This run uses the IHP SG13G2 PDK with a modified .lib file. The gates' delay, capacitance and power values were changed, so the results differ from those of the original IHP SG13G2. The other PDK files (.lef, .gds, wire RC) are unchanged.

`src/rtl/lcd_cmd_sequencer.sv`:
```
// lcd_cmd_sequencer: FIFO-buffered host command scheduler for the LCD core, issuing one command per busy handshake.
// Optional LCD_SEQ_FILTER_EN: codes 12..15 are accepted but dropped, and flagged through overflow.
module lcd_cmd_sequencer #(
    parameter int DEPTH = 8,
    parameter int AW    = 3
) (
    input  logic       clk,
    input  logic       reset,
    input  logic [3:0] host_cmd,
    input  logic       host_valid,
    output logic       host_ready,
    output logic [3:0] lcd_cmd,
    output logic       lcd_cmd_valid,
    input  logic       lcd_busy,
    input  logic       lcd_done,
    output logic [7:0] issued_cnt,
    output logic       overflow,
    output logic       finished
);
    localparam logic [2:0] S_IDLE  = 3'd0;
    localparam logic [2:0] S_ISSUE = 3'd1;
    localparam logic [2:0] S_GUARD = 3'd2;
    localparam logic [2:0] S_WAIT  = 3'd3;
    localparam logic [2:0] S_DRAIN = 3'd4;
    localparam logic [2:0] S_DONE  = 3'd5;

    logic [3:0]    mem_q [DEPTH];
    logic [AW-1:0] wr_ptr_q, wr_ptr_d, rd_ptr_q, rd_ptr_d;
    logic [AW:0]   count_q, count_d;
    logic [2:0]    state_q, state_d;
    logic          closed_q, closed_d, ovf_q, ovf_d;
    logic [3:0]    lcd_cmd_q, lcd_cmd_d;
    logic          valid_q, valid_d;
    logic [7:0]    issued_q, issued_d;
    logic          full, empty, push, store, pop, drop;

    assign full       = count_q == (AW+1)'(DEPTH);
    assign empty      = count_q == '0;
    assign host_ready = !full && !closed_q && state_q != S_DONE;
    assign push       = host_valid && host_ready;
    assign store      = push && !drop;
    assign pop        = state_q == S_IDLE && !empty && !lcd_busy;

`ifdef LCD_SEQ_FILTER_EN
    logic ill_q, ill_d;
    assign drop     = host_cmd >= 4'd12;
    assign ill_d    = ill_q || (push && drop);
    assign overflow = ovf_q || ill_q;
    always_ff @(posedge clk or posedge reset)
        if (reset) ill_q <= 1'b0;
        else       ill_q <= ill_d;
`else
    assign drop     = 1'b0;
    assign overflow = ovf_q;
`endif

    always_comb begin
        wr_ptr_d  = store ? wr_ptr_q + AW'(1) : wr_ptr_q;
        rd_ptr_d  = pop ? rd_ptr_q + AW'(1) : rd_ptr_q;
        count_d   = count_q + (AW+1)'(store) - (AW+1)'(pop);
        closed_d  = closed_q || (push && host_cmd == 4'd0);
        ovf_d     = ovf_q || (host_valid && full && !closed_q);
        lcd_cmd_d = pop ? mem_q[rd_ptr_q] : lcd_cmd_q;
        valid_d   = pop;
        issued_d  = (pop && issued_q != 8'hFF) ? issued_q + 8'd1 : issued_q;
        state_d   = state_q;
        case (state_q)
            S_IDLE:  state_d = pop ? S_ISSUE : S_IDLE;
            S_ISSUE: state_d = lcd_cmd_q == 4'd0 ? S_DRAIN : S_GUARD;
            // busy is not yet valid the cycle after the strobe
            S_GUARD: state_d = S_WAIT;
            S_WAIT:  state_d = lcd_busy ? S_WAIT : S_IDLE;
            S_DRAIN: state_d = lcd_done ? S_DONE : S_DRAIN;
            S_DONE:  state_d = S_DONE;
            default: state_d = S_IDLE;
        endcase
    end

    always_ff @(posedge clk)
        if (store) mem_q[wr_ptr_q] <= host_cmd;

    always_ff @(posedge clk or posedge reset)
        if (reset) begin
            wr_ptr_q  <= '0;
            rd_ptr_q  <= '0;
            count_q   <= '0;
            state_q   <= S_IDLE;
            closed_q  <= 1'b0;
            ovf_q     <= 1'b0;
            lcd_cmd_q <= 4'd0;
            valid_q   <= 1'b0;
            issued_q  <= 8'd0;
        end else begin
            wr_ptr_q  <= wr_ptr_d;
            rd_ptr_q  <= rd_ptr_d;
            count_q   <= count_d;
            state_q   <= state_d;
            closed_q  <= closed_d;
            ovf_q     <= ovf_d;
            lcd_cmd_q <= lcd_cmd_d;
            valid_q   <= valid_d;
            issued_q  <= issued_d;
        end

    assign lcd_cmd       = lcd_cmd_q;
    assign lcd_cmd_valid = valid_q;
    assign issued_cnt    = issued_q;
    assign finished      = state_q == S_DONE;
endmodule

```
`config.mk`:
```
export PLATFORM = ihp-sg13g2
export DESIGN_NAME = lcd_cmd_sequencer
export DESIGN_NICKNAME = d
export VERILOG_FILES = /design/src/rtl/lcd_cmd_sequencer.sv
export SDC_FILE = /design/constraint.sdc
export NUM_CORES = 1
export LEC_CHECK = 0
export BUFFER_PORTS_ARGS = -buffer_cell sg13g2_buf_1
export CORE_MARGIN = 24
export CORE_UTILIZATION = 41
export DETAILED_ROUTE_END_ITERATION = 6
export HOLD_SLACK_MARGIN = 0.1
export LIB_FILES = /design/modified/sg13g2_stdcell_typ_1p20V_25C.lib
export SLEW_MARGIN = 20
export SYNTH_ARGS = -nofsm -noshare
export SYNTH_HDL_FRONTEND = slang
export SYNTH_SLANG_ARGS = --single-unit
```
`constraint.sdc`:
```
create_clock -name clk -period 0.8 [get_ports clk]
set_input_delay 0.2 -clock clk [delete_from_list [all_inputs] [get_ports clk]]
set_output_delay 0.2 -clock clk [all_outputs]
set_load 0.02 [all_outputs]
```
`ihp-sg13g2_excerpts/config.mk`:
```
# Some lines of ihp-sg13g2/config.mk
# A value set with ?= is a default, which the design's own settings replace.
export DONT_USE_CELLS += \
sg13g2_lgcp_1 \
sg13g2_sighold \
sg13g2_slgcp_1 \
sg13g2_dfrbp_2
export IO_PLACER_V ?= Metal2
export IO_PLACER_H ?= Metal3
export CORE_MARGIN ?= 17.5
export PLACE_DENSITY ?= 0.65
export MIN_ROUTING_LAYER    ?= Metal2
export MAX_ROUTING_LAYER    ?= Metal5
```
`ihp-sg13g2_excerpts/tech.lef`:
```
# Some lines of ihp-sg13g2/lef/sg13g2_tech.lef
LAYER Metal1
  TYPE ROUTING ;
  DIRECTION HORIZONTAL ;
  PITCH 0.42 ;
  WIDTH 0.16 ;
END Metal1
LAYER Metal2
  TYPE ROUTING ;
  DIRECTION VERTICAL ;
  PITCH 0.48 ;
  WIDTH 0.20 ;
END Metal2
LAYER Metal3
  TYPE ROUTING ;
  DIRECTION HORIZONTAL ;
  PITCH 0.42 ;
  WIDTH 0.20 ;
END Metal3
LAYER Metal4
  TYPE ROUTING ;
  DIRECTION VERTICAL ;
  PITCH 0.48 ;
  WIDTH 0.20 ;
END Metal4
LAYER Metal5
  TYPE ROUTING ;
  DIRECTION HORIZONTAL ;
  PITCH 0.42 ;
  WIDTH 0.20 ;
END Metal5
# Some lines of ihp-sg13g2/lef/sg13g2_stdcell.lef
SITE CoreSite
  CLASS CORE ;
  SIZE 0.48 BY 3.78 ;
END CoreSite
```
`ihp-sg13g2_excerpts/setRC.tcl`:
```
# Some lines of ihp-sg13g2/setRC.tcl
# kohm/um and pF/um, for estimates until the routed wires are extracted.
set_layer_rc -layer Metal2 -resistance 2.53519E-03 -capacitance 1.69121E-04
set_layer_rc -layer Metal3 -resistance 1.54329E-03 -capacitance 1.82832E-04
set_layer_rc -layer Metal4 -resistance 6.31424E-04 -capacitance 1.66454E-04
set_layer_rc -layer Metal5 -resistance 6.84051E-04 -capacitance 8.57431E-05
set_wire_rc -signal -resistance 2.07259E-03 -capacitance 1.73072E-04
set_wire_rc -clock -resistance 2.48603E-03 -capacitance 1.44812E-04
```
`ihp-sg13g2_excerpts/modified/cells.lib`:
```
/* modified .lib: these are not the original PDK's values */
/* An excerpt, not the whole library; the values are the modified ones that the flow read. Cells:
   for some kinds of gate, the type with the most total area after synthesis of the first run. It
   also covers part of the worst setup path after layout of the first run. Some of that path's arcs
   have their delay table, with only the index points near the path's slews and loads. Further
   tables are examples, with their first few index points only. Other cells, attributes and tables
   are omitted. */
/* /design/modified/sg13g2_stdcell_typ_1p20V_25C.lib (modified) */
library (sg13g2_stdcell_typ_1p20V_25C) {
  delay_model : table_lookup;
  capacitive_load_unit (1,pf);
  leakage_power_unit : "1pW";
  time_unit : "1ns";
  voltage_unit : "1V";
  nom_voltage : 1.2;
  power_lut_template (POWER_7x7ds1) {
    variable_1 : input_transition_time;
    variable_2 : total_output_net_capacitance;
  }
  lu_table_template (TIMING_DELAY_7x7ds1) {
    variable_1 : input_net_transition;
    variable_2 : total_output_net_capacitance;
  }
  power_lut_template (passive_POWER_7x1ds1) {
    variable_1 : input_transition_time;
  }
  cell (sg13g2_a21oi_1) {
    area : 9.072;
    cell_leakage_power : 98.4502;
    pin (Y) {
      direction : "output";
      function : "!((A1*A2)+B1)";
      internal_power () {
        related_pin : "B1";
        rise_power (POWER_7x7ds1) {
          index_1 ("0.0186, 0.0966, 0.174");
          index_2 ("0.001, 0.0234");
          values ( \
            "0.00130082, 0.00156036", \
            "0.00126634, 0.00141601", \
            "0.00135567, 0.0013716" \
          );
        }
      }
    }
    pin (A1) {
      direction : "input";
      capacitance : 0.00316462;
      rise_capacitance : 0.00313522;
      fall_capacitance : 0.00319402;
    }
    pin (A2) {
      direction : "input";
      capacitance : 0.00320196;
      rise_capacitance : 0.00325061;
      fall_capacitance : 0.00315332;
    }
    pin (B1) {
      direction : "input";
      capacitance : 0.0030222;
      rise_capacitance : 0.00309624;
      fall_capacitance : 0.00294818;
    }
  }
  cell (sg13g2_a21oi_2) {
    area : 14.5152;
    pin (Y) {
      direction : "output";
      function : "!((A1*A2)+B1)";
      timing () {
        related_pin : "A1";
        timing_sense : negative_unate;
        timing_type : combinational;
        cell_fall (TIMING_DELAY_7x7ds1) {
          index_1 ("0.0186, 0.0966, 0.174, 0.3294");
          index_2 ("0.001, 0.0468");
          values ( \
            "0.0353726, 0.130956", \
            "0.0624494, 0.172147", \
            "0.079052, 0.208239", \
            "0.101869, 0.26545" \
          );
        }
      }
    }
    pin (A1) {
      direction : "input";
      capacitance : 0.00610369;
      rise_capacitance : 0.00604602;
      fall_capacitance : 0.00616136;
    }
    pin (A2) {
      direction : "input";
      capacitance : 0.00638429;
      rise_capacitance : 0.00647993;
      fall_capacitance : 0.00628866;
    }
    pin (B1) {
      direction : "input";
      capacitance : 0.00592212;
      rise_capacitance : 0.00607073;
      fall_capacitance : 0.00577349;
    }
  }
  cell (sg13g2_and2_1) {
    area : 9.072;
    cell_leakage_power : 96.327;
    pin (X) {
      direction : "output";
      function : "(A*B)";
    }
    pin (A) {
      direction : "input";
      capacitance : 0.00294937;
      rise_capacitance : 0.00295147;
      fall_capacitance : 0.00294726;
    }
    pin (B) {
      direction : "input";
      capacitance : 0.0029419;
      rise_capacitance : 0.00300382;
      fall_capacitance : 0.00287998;
    }
  }
  cell (sg13g2_and2_2) {
    area : 10.8864;
    pin (X) {
      direction : "output";
      function : "(A*B)";
      timing () {
        related_pin : "A";
        timing_sense : positive_unate;
        timing_type : combinational;
        cell_fall (TIMING_DELAY_7x7ds1) {
          index_1 ("0.0186, 0.0966");
          index_2 ("0.001, 0.0468");
          values ( \
            "0.062051, 0.119078", \
            "0.0960061, 0.153973" \
          );
        }
      }
    }
    pin (A) {
      direction : "input";
      capacitance : 0.00294482;
      rise_capacitance : 0.00294946;
      fall_capacitance : 0.00294017;
    }
    pin (B) {
      direction : "input";
      capacitance : 0.00296174;
      rise_capacitance : 0.00302924;
      fall_capacitance : 0.00289423;
    }
  }
  cell (sg13g2_buf_2) {
    area : 9.072;
    cell_leakage_power : 234.193;
    pin (X) {
      direction : "output";
      function : "A";
    }
    pin (A) {
      direction : "input";
      capacitance : 0.00269784;
      rise_capacitance : 0.00274289;
      fall_capacitance : 0.00265279;
    }
  }
  cell (sg13g2_buf_8) {
    area : 23.5872;
    pin (X) {
      direction : "output";
      function : "A";
      timing () {
        related_pin : "A";
        timing_sense : positive_unate;
        timing_type : combinational;
        cell_fall (TIMING_DELAY_7x7ds1) {
          index_1 ("0.0186, 0.0966");
          index_2 ("0.001, 0.1872");
          values ( \
            "0.0542151, 0.110582", \
            "0.0861703, 0.143578" \
          );
        }
      }
    }
    pin (A) {
      direction : "input";
      capacitance : 0.00882275;
      rise_capacitance : 0.00897012;
      fall_capacitance : 0.0086754;
    }
  }
  cell (sg13g2_dfrbpq_1) {
    area : 48.9888;
    cell_leakage_power : 357.361;
    pin (Q) {
      direction : "output";
      function : "IQ";
      timing () {
        related_pin : "CLK";
        timing_sense : non_unate;
        timing_type : rising_edge;
        cell_fall (TIMING_DELAY_7x7ds1) {
          index_1 ("0.0186, 0.0966");
          index_2 ("0.001, 0.0234, 0.039");
          values ( \
            "0.0817711, 0.110833, 0.129177", \
            "0.101704, 0.130832, 0.14925" \
          );
        }
      }
    }
    pin (CLK) {
      direction : "input";
      capacitance : 0.00304665;
      rise_capacitance : 0.00326629;
      fall_capacitance : 0.0027904;
      internal_power () {
        rise_power (passive_POWER_7x1ds1) {
          index_1 ("0.0186, 0.0966, 0.174");
          values ( \
            "0.00784323, 0.00756895, 0.0075877" \
          );
        }
      }
    }
    pin (D) {
      direction : "input";
      capacitance : 0.00156158;
      rise_capacitance : 0.00155048;
      fall_capacitance : 0.00157269;
    }
    pin (RESET_B) {
      direction : "input";
      capacitance : 0.00559533;
      rise_capacitance : 0.00560625;
      fall_capacitance : 0.00558622;
    }
    ff (IQ,IQN) {
      clear : "RESET_B'";
      clocked_on : "CLK";
      next_state : "D";
    }
  }
  cell (sg13g2_inv_1) {
    area : 5.4432;
    cell_leakage_power : 70.5636;
    pin (Y) {
      direction : "output";
      function : "!(A)";
      timing () {
        related_pin : "A";
        timing_sense : negative_unate;
        timing_type : combinational;
        cell_rise (TIMING_DELAY_7x7ds1) {
          index_1 ("0.0186, 0.0966, 0.174");
          index_2 ("0.001, 0.0234");
          values ( \
            "0.0152179, 0.0628237", \
            "0.0294767, 0.0942605", \
            "0.0365999, 0.119162" \
          );
        }
      }
    }
    pin (A) {
      direction : "input";
      capacitance : 0.00217926;
      rise_capacitance : 0.00221859;
      fall_capacitance : 0.00213994;
    }
  }
  cell (sg13g2_mux2_1) {
    area : 18.144;
    cell_leakage_power : 293.143;
    pin (X) {
      direction : "output";
      function : "(!S*A0)+(S*A1)";
      timing () {
        related_pin : "A0";
        timing_sense : positive_unate;
        timing_type : combinational;
        cell_rise (TIMING_DELAY_7x7ds1) {
          index_1 ("0.0186, 0.0966, 0.174");
          index_2 ("0.001, 0.0234");
          values ( \
            "0.0482127, 0.0913093", \
            "0.0698852, 0.113185", \
            "0.0846331, 0.128478" \
          );
        }
      }
      internal_power () {
        related_pin : "S";
        rise_power (POWER_7x7ds1) {
          index_1 ("0.0186, 0.0966");
          index_2 ("0.001, 0.0234");
          values ( \
            "0.0061722, 0.00643101", \
            "0.00611009, 0.00635578" \
          );
        }
      }
    }
    pin (A0) {
      direction : "input";
      capacitance : 0.00228005;
      rise_capacitance : 0.00231487;
      fall_capacitance : 0.00224523;
    }
    pin (A1) {
      direction : "input";
      capacitance : 0.00236538;
      rise_capacitance : 0.00240006;
      fall_capacitance : 0.0023307;
    }
    pin (S) {
      direction : "input";
      capacitance : 0.00414125;
      rise_capacitance : 0.0041792;
      fall_capacitance : 0.0041033;
    }
  }
  cell (sg13g2_nand2_1) {
    area : 7.2576;
    cell_leakage_power : 93.4324;
    pin (Y) {
      direction : "output";
      function : "!(A*B)";
      timing () {
        related_pin : "A";
        timing_sense : negative_unate;
        timing_type : combinational;
        cell_rise (TIMING_DELAY_7x7ds1) {
          index_1 ("0.0186, 0.0966, 0.174");
          index_2 ("0.001, 0.0234");
          values ( \
            "0.0145395, 0.0555906", \
            "0.0279716, 0.0828883", \
            "0.0346748, 0.104517" \
          );
        }
      }
    }
    pin (A) {
      direction : "input";
      capacitance : 0.00271277;
      rise_capacitance : 0.00275198;
      fall_capacitance : 0.00267357;
    }
    pin (B) {
      direction : "input";
      capacitance : 0.00279943;
      rise_capacitance : 0.00291027;
      fall_capacitance : 0.00268859;
    }
  }
  cell (sg13g2_nor3_2) {
    area : 16.3296;
    cell_leakage_power : 142.997;
    pin (Y) {
      direction : "output";
      function : "!(A+B+C)";
      timing () {
        related_pin : "A";
        timing_sense : negative_unate;
        timing_type : combinational;
        cell_rise (TIMING_DELAY_7x7ds1) {
          index_1 ("0.0186, 0.0966, 0.174");
          index_2 ("0.001, 0.0468, 0.078");
          values ( \
            "0.0635366, 0.249807, 0.374764", \
            "0.0863503, 0.274703, 0.400112", \
            "0.0998953, 0.294483, 0.41993" \
          );
        }
      }
    }
    pin (A) {
      direction : "input";
      capacitance : 0.00478054;
      rise_capacitance : 0.00472595;
      fall_capacitance : 0.00483514;
    }
    pin (B) {
      direction : "input";
      capacitance : 0.00477399;
      rise_capacitance : 0.00477262;
      fall_capacitance : 0.00477536;
    }
    pin (C) {
      direction : "input";
      capacitance : 0.00462464;
      rise_capacitance : 0.00476681;
      fall_capacitance : 0.00448245;
    }
  }
  cell (sg13g2_o21ai_1) {
    area : 9.072;
    cell_leakage_power : 121.574;
    pin (Y) {
      direction : "output";
      function : "!((A1+A2)*B1)";
      timing () {
        related_pin : "A1";
        timing_sense : negative_unate;
        timing_type : combinational;
        cell_rise (TIMING_DELAY_7x7ds1) {
          index_1 ("0.0186, 0.0966");
          index_2 ("0.001, 0.0234, 0.039");
          values ( \
            "0.0621626, 0.207973, 0.307815", \
            "0.0886739, 0.23811, 0.338215" \
          );
        }
      }
    }
    pin (A1) {
      direction : "input";
      capacitance : 0.00306811;
      rise_capacitance : 0.0031524;
      fall_capacitance : 0.00298382;
    }
    pin (A2) {
      direction : "input";
      capacitance : 0.00303995;
      rise_capacitance : 0.00321006;
      fall_capacitance : 0.00286983;
    }
    pin (B1) {
      direction : "input";
      capacitance : 0.00292076;
      rise_capacitance : 0.00300265;
      fall_capacitance : 0.00283887;
    }
  }
  cell (sg13g2_or4_1) {
    area : 14.5152;
    cell_leakage_power : 109.216;
    pin (X) {
      direction : "output";
      function : "(A+B+C+D)";
      timing () {
        related_pin : "A";
        timing_sense : positive_unate;
        timing_type : combinational;
        cell_rise (TIMING_DELAY_7x7ds1) {
          index_1 ("0.0186, 0.0966, 0.174");
          index_2 ("0.001, 0.0234, 0.039");
          values ( \
            "0.0506625, 0.102893, 0.136032", \
            "0.0829725, 0.135089, 0.168238", \
            "0.105299, 0.158341, 0.191371" \
          );
        }
      }
    }
    pin (A) {
      direction : "input";
      capacitance : 0.00287251;
      rise_capacitance : 0.00288713;
      fall_capacitance : 0.00285789;
    }
    pin (B) {
      direction : "input";
      capacitance : 0.00277184;
      rise_capacitance : 0.0028108;
      fall_capacitance : 0.00273289;
    }
    pin (C) {
      direction : "input";
      capacitance : 0.00273547;
      rise_capacitance : 0.00279206;
      fall_capacitance : 0.0026789;
    }
    pin (D) {
      direction : "input";
      capacitance : 0.00264434;
      rise_capacitance : 0.00276009;
      fall_capacitance : 0.00252859;
    }
  }
  cell (sg13g2_tiehi) {
    area : 7.2576;
    cell_leakage_power : 39.4849;
    pin (L_HI) {
      direction : "output";
      function : "1";
    }
  }
  cell (sg13g2_xnor2_1) {
    area : 14.5152;
    cell_leakage_power : 122.703;
    pin (Y) {
      direction : "output";
      function : "!(A^B)";
      timing () {
        related_pin : "A";
        timing_sense : non_unate;
        timing_type : combinational;
        cell_rise (TIMING_DELAY_7x7ds1) {
          index_1 ("0.0186, 0.0966");
          index_2 ("0.001, 0.0234");
          values ( \
            "0.0315497, 0.108121", \
            "0.0475239, 0.126778" \
          );
        }
      }
    }
    pin (A) {
      direction : "input";
      capacitance : 0.00584666;
      rise_capacitance : 0.00588118;
      fall_capacitance : 0.00581214;
    }
    pin (B) {
      direction : "input";
      capacitance : 0.00529184;
      rise_capacitance : 0.00531399;
      fall_capacitance : 0.00526969;
    }
  }
}
```
(results with the modified .lib)
==> Use of the excerpt's cells after synthesis of the first run <==
{ "synth_cell_usage": {"columns": ["lib_cell", "count", "area_um2"], "rows": [
  ["dfrbpq_1", 60, 2939.3],
  ["mux2_1", 33, 598.8],
  ["a21oi_1", 18, 163.3],
  ["xnor2_1", 9, 130.6],
  ["nand2_1", 12, 87.1],
  ["nor3_2", 5, 81.6],
  ["and2_1", 6, 54.4],
  ["inv_1", 9, 49.0],
  ["or4_1", 3, 43.5],
  ["o21ai_1", 4, 36.3],
  ["buf_2", 2, 18.1],
  ["a21oi_2", 1, 14.5],
  ["tiehi", 1, 7.3],
  ["types not in the excerpt (18)", 59, 820.1],
  ["total", 222, 5044.0]
]} }

==> Slew, load and delay along the final worst setup path of the first run <==
Extracted parasitics: loads include the wires, and delays are computed at the effective capacitance, not at the whole load.
{ "layout_path_start": {"path_type": "register to output", "launch_clock_arrival_ns": 0.2766} }
{ "layout_path_arcs": {"columns": ["lib_cell", "pins", "edges", "wire_delay_in_ns", "input_slew_ns", "load_pF", "cell_delay_ns", "out_arrival_ns"], "rows": [
  ["dfrbpq_1", "CLK to Q", "rise to fall", 0.0000, 0.0270, 0.0080, 0.0930, 0.3696],
  ["nor3_2", "A to Y", "fall to rise", 0.0000, 0.0178, 0.0151, 0.1205, 0.4901],
  ["a21oi_2", "A1 to Y", "rise to fall", 0.0001, 0.1132, 0.0072, 0.0815, 0.5717],
  ["and2_2", "A to X", "fall to fall", 0.0001, 0.0543, 0.0141, 0.0940, 0.6657],
  ["buf_8", "A to X", "fall to fall", 0.0002, 0.0324, 0.0280, 0.0678, 0.7338]
]} }
{ "layout_capture": {"arrival_ns": 0.7345, "t_required_ns": 0.6000, "path_slack_ns": -0.1345} }

(results with the modified .lib)
==> results of run 1 <==
[sequential cells by signal, indices dropped and copies added (netlist names)]
register / flops
count_q: 4
mem_q: 32
wr_ptr_q: 3
lcd_cmd: 4
lcd_cmd_valid: 1
state_q: 3
rd_ptr_q: 3
overflow: 1
issued_cnt: 8
closed_q: 1
[how the worst min path moves through the flow]
| stage | endpoint | startpoint | depth (start not counted) | slack [ns] |
|---|---|---|---|---|
| 2_1_floorplan | wr_ptr_q[0]$_DFFE_PP0P_ | wr_ptr_q[0]$_DFFE_PP0P_ | 1 | 0.15 |
| 3_3_place_gp | issued_cnt[4]$_DFFE_PP0P_ | issued_cnt[4]$_DFFE_PP0P_ | 1 | 0.14 |
| 3_5_place_dp | issued_cnt[4]$_DFFE_PP0P_ | issued_cnt[4]$_DFFE_PP0P_ | 1 | 0.15 |
| 4_1_cts | state_q[0]$_DFF_PP0_ | lcd_done | 3 | 0.11 |
| 5_1_grt | state_q[0]$_DFF_PP0_ | lcd_done | 3 | 0.10 |
| 6_report | state_q[0]$_DFF_PP0_ | lcd_done | 3 | 0.12 |
[routing by layer]
| layer | track usage, % | share of wire [%] |
|---|---|---|
| Metal2 | 12.02 | 56 |
| Metal3 | 7.337 | 44 |
| Metal5 | 0 | 0.16 |
| Metal4 | 0 | 0.60 |
[timing repair]
item | in CTS | in global routing
pin swaps | 9 | 11
gates resized for setup | 21 | 11
endpoints found under the setup margin | 2 | 51
setup buffers | 12 | 8
[stage by stage]
stage               setup slack (ns)  setup TNS, ns  utilization (%)  std cells  power [mW]
finish                       -0.1345        -0.2089            54.65        345       9.358
global route                 -0.1814        -0.9837            54.65        345       9.997
floorplan                    0.06064              0                -        253       6.386
CTS                          -0.1142        -0.9002            54.00        343       9.338
detailed placement          -0.03783       -0.06287            48.96        310       7.238
global placement            0.001346              0            48.96        310       7.167
[worst max-delay path: cells and delay by family, from the launching register on]
kind	cells	cell delay (ns)
and+or+nand+nor	2	0.21
DFF	1	0.09
AOI/OAI and AO/OA	1	0.08
buffers and inverters	1	0.07
[final cells by class]
type,count,area [sq um]
fill,626,5322
tie,32,232.2
clock buffer,21,428.2
inverter,9,50.80
sequential,60,2947
timing repair buffer,75,698.5
multi-input combinational,148,2058
[Yosys cell counts (all sizes together) (4+ instances only)]
cell type	number	area, sq um
nand3	7	63.50
mux2	33	598.8
a21oi	19	177.8
buf	4	32.66
nor2	10	72.58
and2	6	54.43
inv	9	48.99
nand2b	5	45.36
mux4	8	304.8
dfrbpq	60	2939
nor3	9	117.9
xnor2	9	130.6
nor2b	7	63.50
nor4	4	65.32
nand2	13	97.98
o21ai	4	36.29
[where the power goes]
group          total [mW]  internal, mW  switching (mW)
clock network        1.93          1.07           0.861
registers            4.86          4.22           0.644
logic                2.57          1.30            1.27
total                9.36          6.59            2.77
[logic make-up after synthesis]
family | after synthesis | synth area share [%]
AOI/OAI and AO/OA | 26 | 5.036
xor gates and xnor gates | 11 | 3.165
buffers and inverters | 13 | 1.619
DFF | 60 | 58.27
muxes | 41 | 17.91
other | 1 | 0.1439
and+or+nand+nor | 70 | 13.85
==> run metrics, run 1 <==
critical path class=flop to primary output; R2R setup slack=approximately 0.030 ns; register bit count reported by yosys=60; design area=about 6400 sq um; Worst Slack Setup Final=-0.1345 ns; Max IR drop VDD=around 11000 uV; Synth Instances=around 220; I/O pin count=25; DR DRC count=0; Max Clock Freq=roughly 1100 MHz; die height=around 160 um; Critical R2R Launch=count_q[2]$_DFF_PP0_; CTS sink cnt=60; Hold Buf Count CTS=0; n_diodes=0; vias per cell=between 5 and 6; post-synthesis area per instance=22.72 sq um; Tapcells=0; layout net count=~350; clock latency on the worst-skew pair=approximately 0.28 ns; failing checks=fanout limit, setup timing; Critical Path AT=0.73 ns; actual slew at the worst max-slew pin=0.2019 ns; Global Route Usage Sum=under 10%; initial antenna violation count=0; area growth from synthesis to final layout=27.16%; Port Buffers=24; Slowest-stage cell, CP=nor3_2; crit path capture=host_ready; Max FO, Critical Path=2; Final Hold Viols=0; RSZ-0062 raised after global routing=true; routed via count=between 1500 and 2000; largest net degree at the start of global routing=17; clock root buffer=buf_4; Pre-antenna DRT Iters=4; Final Cycle Share=116.8%; CTS tree=built; worst path cell trace=nor3_2, a21oi_2, and2_2, buf_8; Post-DP Area=roughly 5700 sq um; synth unique cells=31; wire length on Metal2=4560 um; leading cell types in the layout, fill and taps excluded=dfrbpq_1, buf_1, mux2_1; Detail Placement HPWL=approximately 6100 um; CORE AREA=11740 sq um; status=finished with violations; Metal3 wire length=approximately 3600 um; share of cells above drive strength 1=slightly below 20%; Ys Warns=1; worst-case clock skew=about 0.0048 ns; gr ovfl total=0; Total Wirelength=roughly 8000 um; CP Data Required Time=around 0.6 ns; post-synthesis sequential area ratio=58.27%; type of origin of the critical path=flop; WL/cell=between 20 and 25 um; antenna-violating nets left=0; commonest non-fill, non-tap cell in the layout=dfrbpq_1; vias in the first global route=2092; Hold Path Class=input port to flop; CP startpoint=count_q[2]$_DFF_PP0_; pwr dens=about 1500 nW/um^2; Max Cap Viol=0; Setup-failing EPs final=2; GPL Wtd Cong=0.5059; RR Endpoint=mem_q[5][3]$_DFFE_PP_; Worst Setup End Kind=primary output; clock buffer depth=2; die area=25250 sq um; Metal4 WL=just under 50 um; Clock transition at path regs=~0.03 ns; first-pass GRT wire length=roughly 14000 um; Final Hold Slack=about 0.12 ns; depth of the CTS H-tree=4; slowest stage delay, CP=~0.12 ns; Pins Over Slew Limit=0; Final Critical Period=0.9345 ns; max-fanout violation count=1; Site Rows=28; Lkg Pwr=between 200 and 300 nW; total CTS buffers=17; Starting Density=between 40% and 50%; die span in x=around 160 um; max_slew headroom=91.95%; dominant synthesized flop cell=dfrbpq_1; Register-to-Register Path Depth=7; Post-Syn Area=5044 sq um; 1st-iter DRT viols=59
(Power assumes the default switching activity.)
==> run 2: changes to the inputs <==
--- a/config.mk
+++ b/config.mk
@@ -11,6 +11,7 @@
 export DETAILED_ROUTE_END_ITERATION = 6
 export HOLD_SLACK_MARGIN = 0.1
 export LIB_FILES = /design/modified/sg13g2_stdcell_typ_1p20V_25C.lib
+export SKIP_LAST_GASP = 1
 export SLEW_MARGIN = 20
 export SYNTH_ARGS = -nofsm -noshare
 export SYNTH_HDL_FRONTEND = slang
(results with the modified .lib)
==> run 2 against run 1 <==
Highest routed layer is now Metal4. Critical path depth stayed put. First-iteration DRC count is 32% higher. Routed wire length is 2.8% higher. Clock power hardly changed. Global-route usage hardly changed. The run still ends with fanout limit, setup timing unresolved. Final area is 2.0% higher. Largest cell class unchanged.
==> run metrics, run 2 (synthesis gave the netlist of run 1 again) <==
status=finished with violations (unchanged); type of origin of the critical path=flop (unchanged); Flop pwr share=51.1% (was 52.0%); n_diodes=0 (unchanged); layout net count=355 (was 352); Max Clock Freq=1093 MHz (was 1070 MHz); Site Rows=28 (unchanged); actual slew at the worst max-slew pin=0.2082 ns (was 0.2019 ns); max reg flops=32 (unchanged); Clock transition at path regs=0.03 ns (about the same); total CTS buffers=17 (unchanged); Final Critical Period=0.9150 ns (was 0.9345 ns); Worst Setup End Kind=primary output (unchanged); CP Data Required Time=0.60 ns (about the same); clock latency on the worst-skew pair=0.28 ns (about the same); vias per cell=5.764 (was 5.786); CTS tree=built (unchanged); initial antenna violation count=0 (unchanged); worst-case clock skew=0.004581 ns (was 0.004799 ns); Detail Placement HPWL=6103 um (unchanged); 1st-iter DRT viols=78 (was 59); critical path class=flop to primary output (unchanged); failing checks=fanout limit, setup timing (unchanged); Max FO, Critical Path=2 (unchanged); die height=158.9 um (unchanged); Comb pwr share=28.7% (was 27.4%); die span in x=158.9 um (unchanged); max-fanout violation count=1 (unchanged); WL/cell=24.19 um (was 23.73 um); Largest Register=mem_q (unchanged); antenna-violating nets left=0 (unchanged); area growth from synthesis to final layout=29.71% (was 27.16%); Max IR drop VDD=12020 uV (was 11210 uV); I/O pin count=25 (unchanged); Util after Layout=55.75% (was 54.65%); Final Hold Slack=0.1220 ns (was 0.1212 ns); switching power=2.816 mW (was 2.773 mW); largest net degree at the start of global routing=17 (unchanged); RSZ-0062 raised after global routing=true (unchanged); Critical Path AT=0.71 ns (was 0.73 ns); R2R setup slack=-0.03 ns (was 0.03 ns); Global Route Usage Sum=4.691% (was 4.706%); max_slew headroom=91.70% (was 91.95%); clock root buffer=buf_4 (unchanged); CTS sink cnt=60 (unchanged); Starting Density=42.98% (unchanged); first-pass GRT wire length=13510 um (was 13520 um); share of cells above drive strength 1=22.70% (was 19.42%); Pre-antenna DRT Iters=4 (unchanged); leading cell types in the layout, fill and taps excluded=dfrbpq_1, buf_1, mux2_1 (unchanged); CORE AREA=11740 sq um (unchanged); Max Cap Viol=0 (unchanged); Cell Int Power=6.697 mW (was 6.586 mW); die area=25250 sq um (unchanged); Tapcells=0 (unchanged); Slowest-stage cell, CP=nor3_2 (unchanged); Final Cycle Share=114.4% (was 116.8%); pwr dens=1454 nW/um^2 (was 1459 nW/um^2); GPL Wtd Cong=0.5059 (unchanged); routed via count=2006 (was 1996); Port Buffers=24 (unchanged); vias in the first global route=2108 (was 2092); Worst Slack Setup Final=-0.1150 ns (was -0.1345 ns); Pins Over Slew Limit=0 (unchanged); switching share of total power=29.60% (was 29.63%); commonest non-fill, non-tap cell in the layout=dfrbpq_1 (unchanged); Final Hold Viols=0 (unchanged); DR DRC count=0 (unchanged); clock buffer depth=2 (unchanged); slowest stage delay, CP=0.11 ns (was 0.12 ns); Clk pwr share=20.2% (was 20.6%); Total Wirelength=8417 um (was 8187 um); gr ovfl total=0 (unchanged); Lkg Pwr=278.8 nW (was 280.3 nW); Hold Path Class=input port to flop (unchanged); depth of the CTS H-tree=4 (unchanged); Setup-failing EPs final=10 (was 2); worst path cell trace=nor3_2, a21oi_2, and2_1, buf_8 (was nor3_2, a21oi_2, and2_2, buf_8)
run 2: changes by cell type in the layout (fill, tap and decap cells not counted), sizes merged:
cell  previous run  this run
buf             96        99
run 2: power groups by stage:
stage	clock, mW	sequential, mW	combinational [mW]
floorplan	0	4.78	1.61
global placement	0	4.89	2.28
detailed placement	0	4.92	2.32
CTS	1.97	4.87	2.46
global route	2.11	5.01	3.04
finish	1.93	4.86	2.73
run 2: layout make-up:
cell class                      instances  area, sq um
Inverter                                9        52.62
Sequential cell                        60         2947
Multi-Input combinational cell        148         2083
Clock buffer                           21        428.2
Fill cell                             620         5193
Tie cell                               32        232.2
Timing Repair Buffer                   78        800.2
run 2: per-layer routing:
layer   GRT usage, %  wire length [um]  vias to the layer above
Metal5             0                 0                        -
Metal1             -                 -                     1078
Metal3         7.323              3606                       24
Metal4             0                74                        0
Metal2         11.97              4736                      904
run 2: final timing paths:
kind / from / to / cells after the start
worst max-delay path: count_q[2]$_DFF_PP0_ / host_ready / 4
worst min-delay path: lcd_done / state_q[0]$_DFF_PP0_ / 3
worst max register to register: state_q[1]$_DFF_PP0_ / issued_cnt[6]$_DFFE_PP0P_ / 9
worst min register to register: issued_cnt[4]$_DFFE_PP0P_ / issued_cnt[4]$_DFFE_PP0P_ / 1
max in group asynchronous: reset / wr_ptr_q[1]$_DFFE_PP0P_ / 3
min in group asynchronous: reset / state_q[0]$_DFF_PP0_ / 2
run 2: per-stage QoR:
step                      setup WS, ns  instances  instance area, sq um  power, mW  setup TNS, ns
after floorplan                0.06064        253                  5269      6.386              0
after global placement        0.001346        310                  5746      7.167              0
after detailed placement      -0.03783        310                  5746      7.238       -0.06287
after CTS                      -0.1142        343                  6305      9.308         -1.760
after global routing           -0.1680        348                  6543      10.16         -1.619
final                          -0.1150        348                  6543      9.514        -0.3072
run 2: timing repair:
item | 4_1_cts | 5_1_grt
setup endpoints to repair | 2 | 52
resized for setup | 10 | 39
setup buffers | 12 | 9
pin swaps | 4 | 15
hold buffers | 0 | 0
run 2: worst max-delay path, delay by kind of cell (launching register included):
family	cells	cell delay, ns
flops	1	0.09
compound gates	1	0.08
buf+inv	1	0.07
simple gates	2	0.19
==> run 3: changes to the inputs <==
--- a/config.mk
+++ b/config.mk
@@ -5,10 +5,10 @@
 export SDC_FILE = /design/constraint.sdc
 export NUM_CORES = 1
 export LEC_CHECK = 0
-export BUFFER_PORTS_ARGS = -buffer_cell sg13g2_buf_1
 export CORE_MARGIN = 24
 export CORE_UTILIZATION = 41
 export DETAILED_ROUTE_END_ITERATION = 6
+export DONT_BUFFER_PORTS = 1
 export HOLD_SLACK_MARGIN = 0.1
 export LIB_FILES = /design/modified/sg13g2_stdcell_typ_1p20V_25C.lib
 export SKIP_LAST_GASP = 1
==> constraint.sdc (replaced) <==
create_clock -name clk -period 0.8 [get_ports clk]
set_input_delay 0.2 -clock clk [delete_from_list [all_inputs] [get_ports clk]]
set_output_delay 0.2 -clock clk [all_outputs]
set_load 0.01 [all_outputs]
(results with the modified .lib)
==> run 3 against run 2 <==
The flow still finishes with violations (fanout limit, setup timing). Clock skew is 0.0049 ns higher. Register-to-register slack worse by 0.05 ns. Non-clock buffer count is 24 lower. Sequential power is 3% higher. Final area is 3.7% lower. Global-route usage is 0.11 points lower. Largest power group unchanged. Die area stayed put. Via count is 5.1% lower.
==> run metrics, run 3 (synthesis gave the netlist of run 1 again) <==
status=finished with violations (unchanged); failing checks=fanout limit, setup timing (unchanged); max reg flops=32 (unchanged); actual slew at the worst max-slew pin=0.2036 ns (was 0.2082 ns); Max FO, Critical Path=4 (was 2); clock latency on the worst-skew pair=0.28 ns (about the same); Largest Register=mem_q (unchanged); die span in x=158.9 um (unchanged); layout net count=331 (was 355); Critical Path AT=0.74 ns (was 0.71 ns); leading cell types in the layout, fill and taps excluded=dfrbpq_1, mux2_1, tiehi (was dfrbpq_1, buf_1, mux2_1); switching share of total power=29.13% (was 29.60%); Pins Over Slew Limit=0 (unchanged); first-pass GRT wire length=12900 um (was 13510 um); commonest non-fill, non-tap cell in the layout=dfrbpq_1 (unchanged); CP startpoint=count_q[2]$_DFF_PP0_ (unchanged); type of origin of the critical path=flop (unchanged); I/O pin count=25 (unchanged); Global Route Usage Sum=4.579% (was 4.691%); clock buffer depth=2 (unchanged); CTS sink cnt=60 (unchanged); Max Cap Viol=0 (unchanged); pwr dens=1469 nW/um^2 (was 1454 nW/um^2); vias in the first global route=1984 (was 2108); WL/cell=26.38 um (was 24.19 um); Post-DP Area=5403 sq um (was 5746 sq um); area growth from synthesis to final layout=24.96% (was 29.71%); Final Instance Count excl. Fillers=324 (was 348); Lkg Pwr=288.6 nW (was 278.8 nW); Max IR drop VDD=14200 uV (was 12020 uV); DR DRC count=0 (unchanged); Comb pwr share=24.6% (was 28.7%); Starting Density=42.98% (unchanged); total CTS buffers=17 (unchanged); total power=9.262 mW (was 9.514 mW); 1st-iter DRT viols=117 (was 78); clock root buffer=buf_4 (unchanged); RSZ-0062 raised after global routing=true (unchanged); Detail Placement HPWL=5919 um (was 6103 um); die height=158.9 um (unchanged); Total Wirelength=8548 um (was 8417 um); CORE AREA=11740 sq um (unchanged); Worst Setup End Kind=primary output (unchanged); GPL Wtd Cong=0.5081 (was 0.5059); Final Hold Viols=0 (unchanged); design area=6303 sq um (was 6543 sq um); Cell Int Power=6.564 mW (was 6.697 mW); switching power=2.698 mW (was 2.816 mW); antenna-violating nets left=0 (unchanged); Site Rows=28 (unchanged); RR Endpoint=issued_cnt[3]$_DFFE_PP0P_ (was issued_cnt[6]$_DFFE_PP0P_); largest net degree at the start of global routing=17 (unchanged); depth of the CTS H-tree=4 (unchanged); Hold Path Class=input port to flop (unchanged); Port Buffers=0 (was 24); max_slew headroom=91.88% (was 91.70%); n_diodes=0 (unchanged); Placed Instances=269 (was 310); initial antenna violation count=0 (unchanged); Hold Path End=mem_q[0][1]$_DFFE_PP_ (was state_q[0]$_DFF_PP0_); CP Data Required Time=0.60 ns (about the same); Tapcells=0 (unchanged); Flop pwr share=54.3% (was 51.1%); Hold Path Origin=host_valid (was lcd_done); share of cells above drive strength 1=20.06% (was 22.70%); R2R setup slack=-0.08 ns (was -0.03 ns); Final Cycle Share=117.2% (was 114.4%); setup TNS=-0.6564 ns (was -0.3072 ns); routed via count=1904 (was 2006); critical path class=flop to primary output (unchanged); Final Critical Period=0.9379 ns (was 0.9150 ns); Clk pwr share=21.1% (was 20.2%); CTS tree=built (unchanged); vias per cell=5.877 (was 5.764); Critical R2R Launch=state_q[1]$_DFF_PP0_ (unchanged); Clock transition at path regs=0.03 ns (about the same); Setup-failing EPs final=15 (was 10); max-fanout violation count=1 (unchanged); Pre-antenna DRT Iters=4 (unchanged); hold depth=4 (was 3); Register-to-Register Path Depth=8 (was 9); gr ovfl total=0 (unchanged); die area=25250 sq um (unchanged); Max Clock Freq=1066 MHz (was 1093 MHz); Worst Slack Setup Final=-0.1379 ns (was -0.1150 ns); worst-case clock skew=0.009484 ns (was 0.004581 ns)
==> run 3: final cells by class <==
class	count	area [sq um]
clock buffer	21	428.2
fill	594	5432
inverter	9	56.25
multi-input combinational	148	2067
sequential	60	2948
tie	32	232.2
timing repair buffer	54	571.5
==> run 3: repair_timing <==
item                                    in CTS  in global routing
gates resized for setup                      4                 31
hold buffers                                 8                  0
endpoints found under the setup margin       2                 54
setup buffers                                6                 19
endpoints found under the hold margin       42                  0
cloned                                       0                  0
pin swaps                                    3                 14
==> run 3: worst max-delay path, stage by stage, from the launching register on <==
cell and delay [ns]:
dfrbpq_2 0.10, nor3_2 0.11, a21oi_2 0.08, buf_2 0.07, and2_2 0.09
==> run 3: metrics by stage <==
step / hold slack, ns / utilization [%] / setup slack (ns)
2_1_floorplan: 0.1484 / - / 0.06087
3_3_place_gp: 0.1617 / 46.04 / 0.03148
3_5_place_dp: 0.1634 / 46.04 / -0.0009178
4_1_cts: 0.1442 / 51.24 / -0.1300
5_1_grt: 0.1208 / 53.71 / -0.2109
6_report: 0.1385 / 53.71 / -0.1379
==> run 3: power groups by stage <==
stage	Combinational, mW	Sequential (mW)	Clock, mW
6_report	2.28	5.03	1.95
5_1_grt	2.54	5.19	2.15
4_1_cts	2.00	5.07	2.01
3_5_place_dp	1.89	5.10	0
3_3_place_gp	1.86	5.06	0
2_1_floorplan	1.60	4.69	0
==> run 3: worst max-delay path by stage <==
| stage | slack (ns) | cells past startpoint | endpoint |
|---|---|---|---|
| final | -0.14 | 4 | host_ready |
| after global routing | -0.21 | 4 | host_ready |
| after CTS | -0.13 | 4 | host_ready |
| after detailed placement | -0.0009 | 5 | issued_cnt[6]$_DFFE_PP0P_ |
| after global placement | 0.03 | 5 | count_q[3]$_DFF_PP0_ |
| after floorplan | 0.06 | 5 | issued_cnt[4]$_DFFE_PP0P_ |
==> run 3: routing by layer <==
metal / wire (um) / global-route usage [%] / vias up
Metal1: - / - / 1022
Metal2: 4659 / 10.96 / 858
Metal3: 3774 / 7.635 / 24
Metal4: 114 / 0.08798 / 0
Metal5: 0 / 0 / -
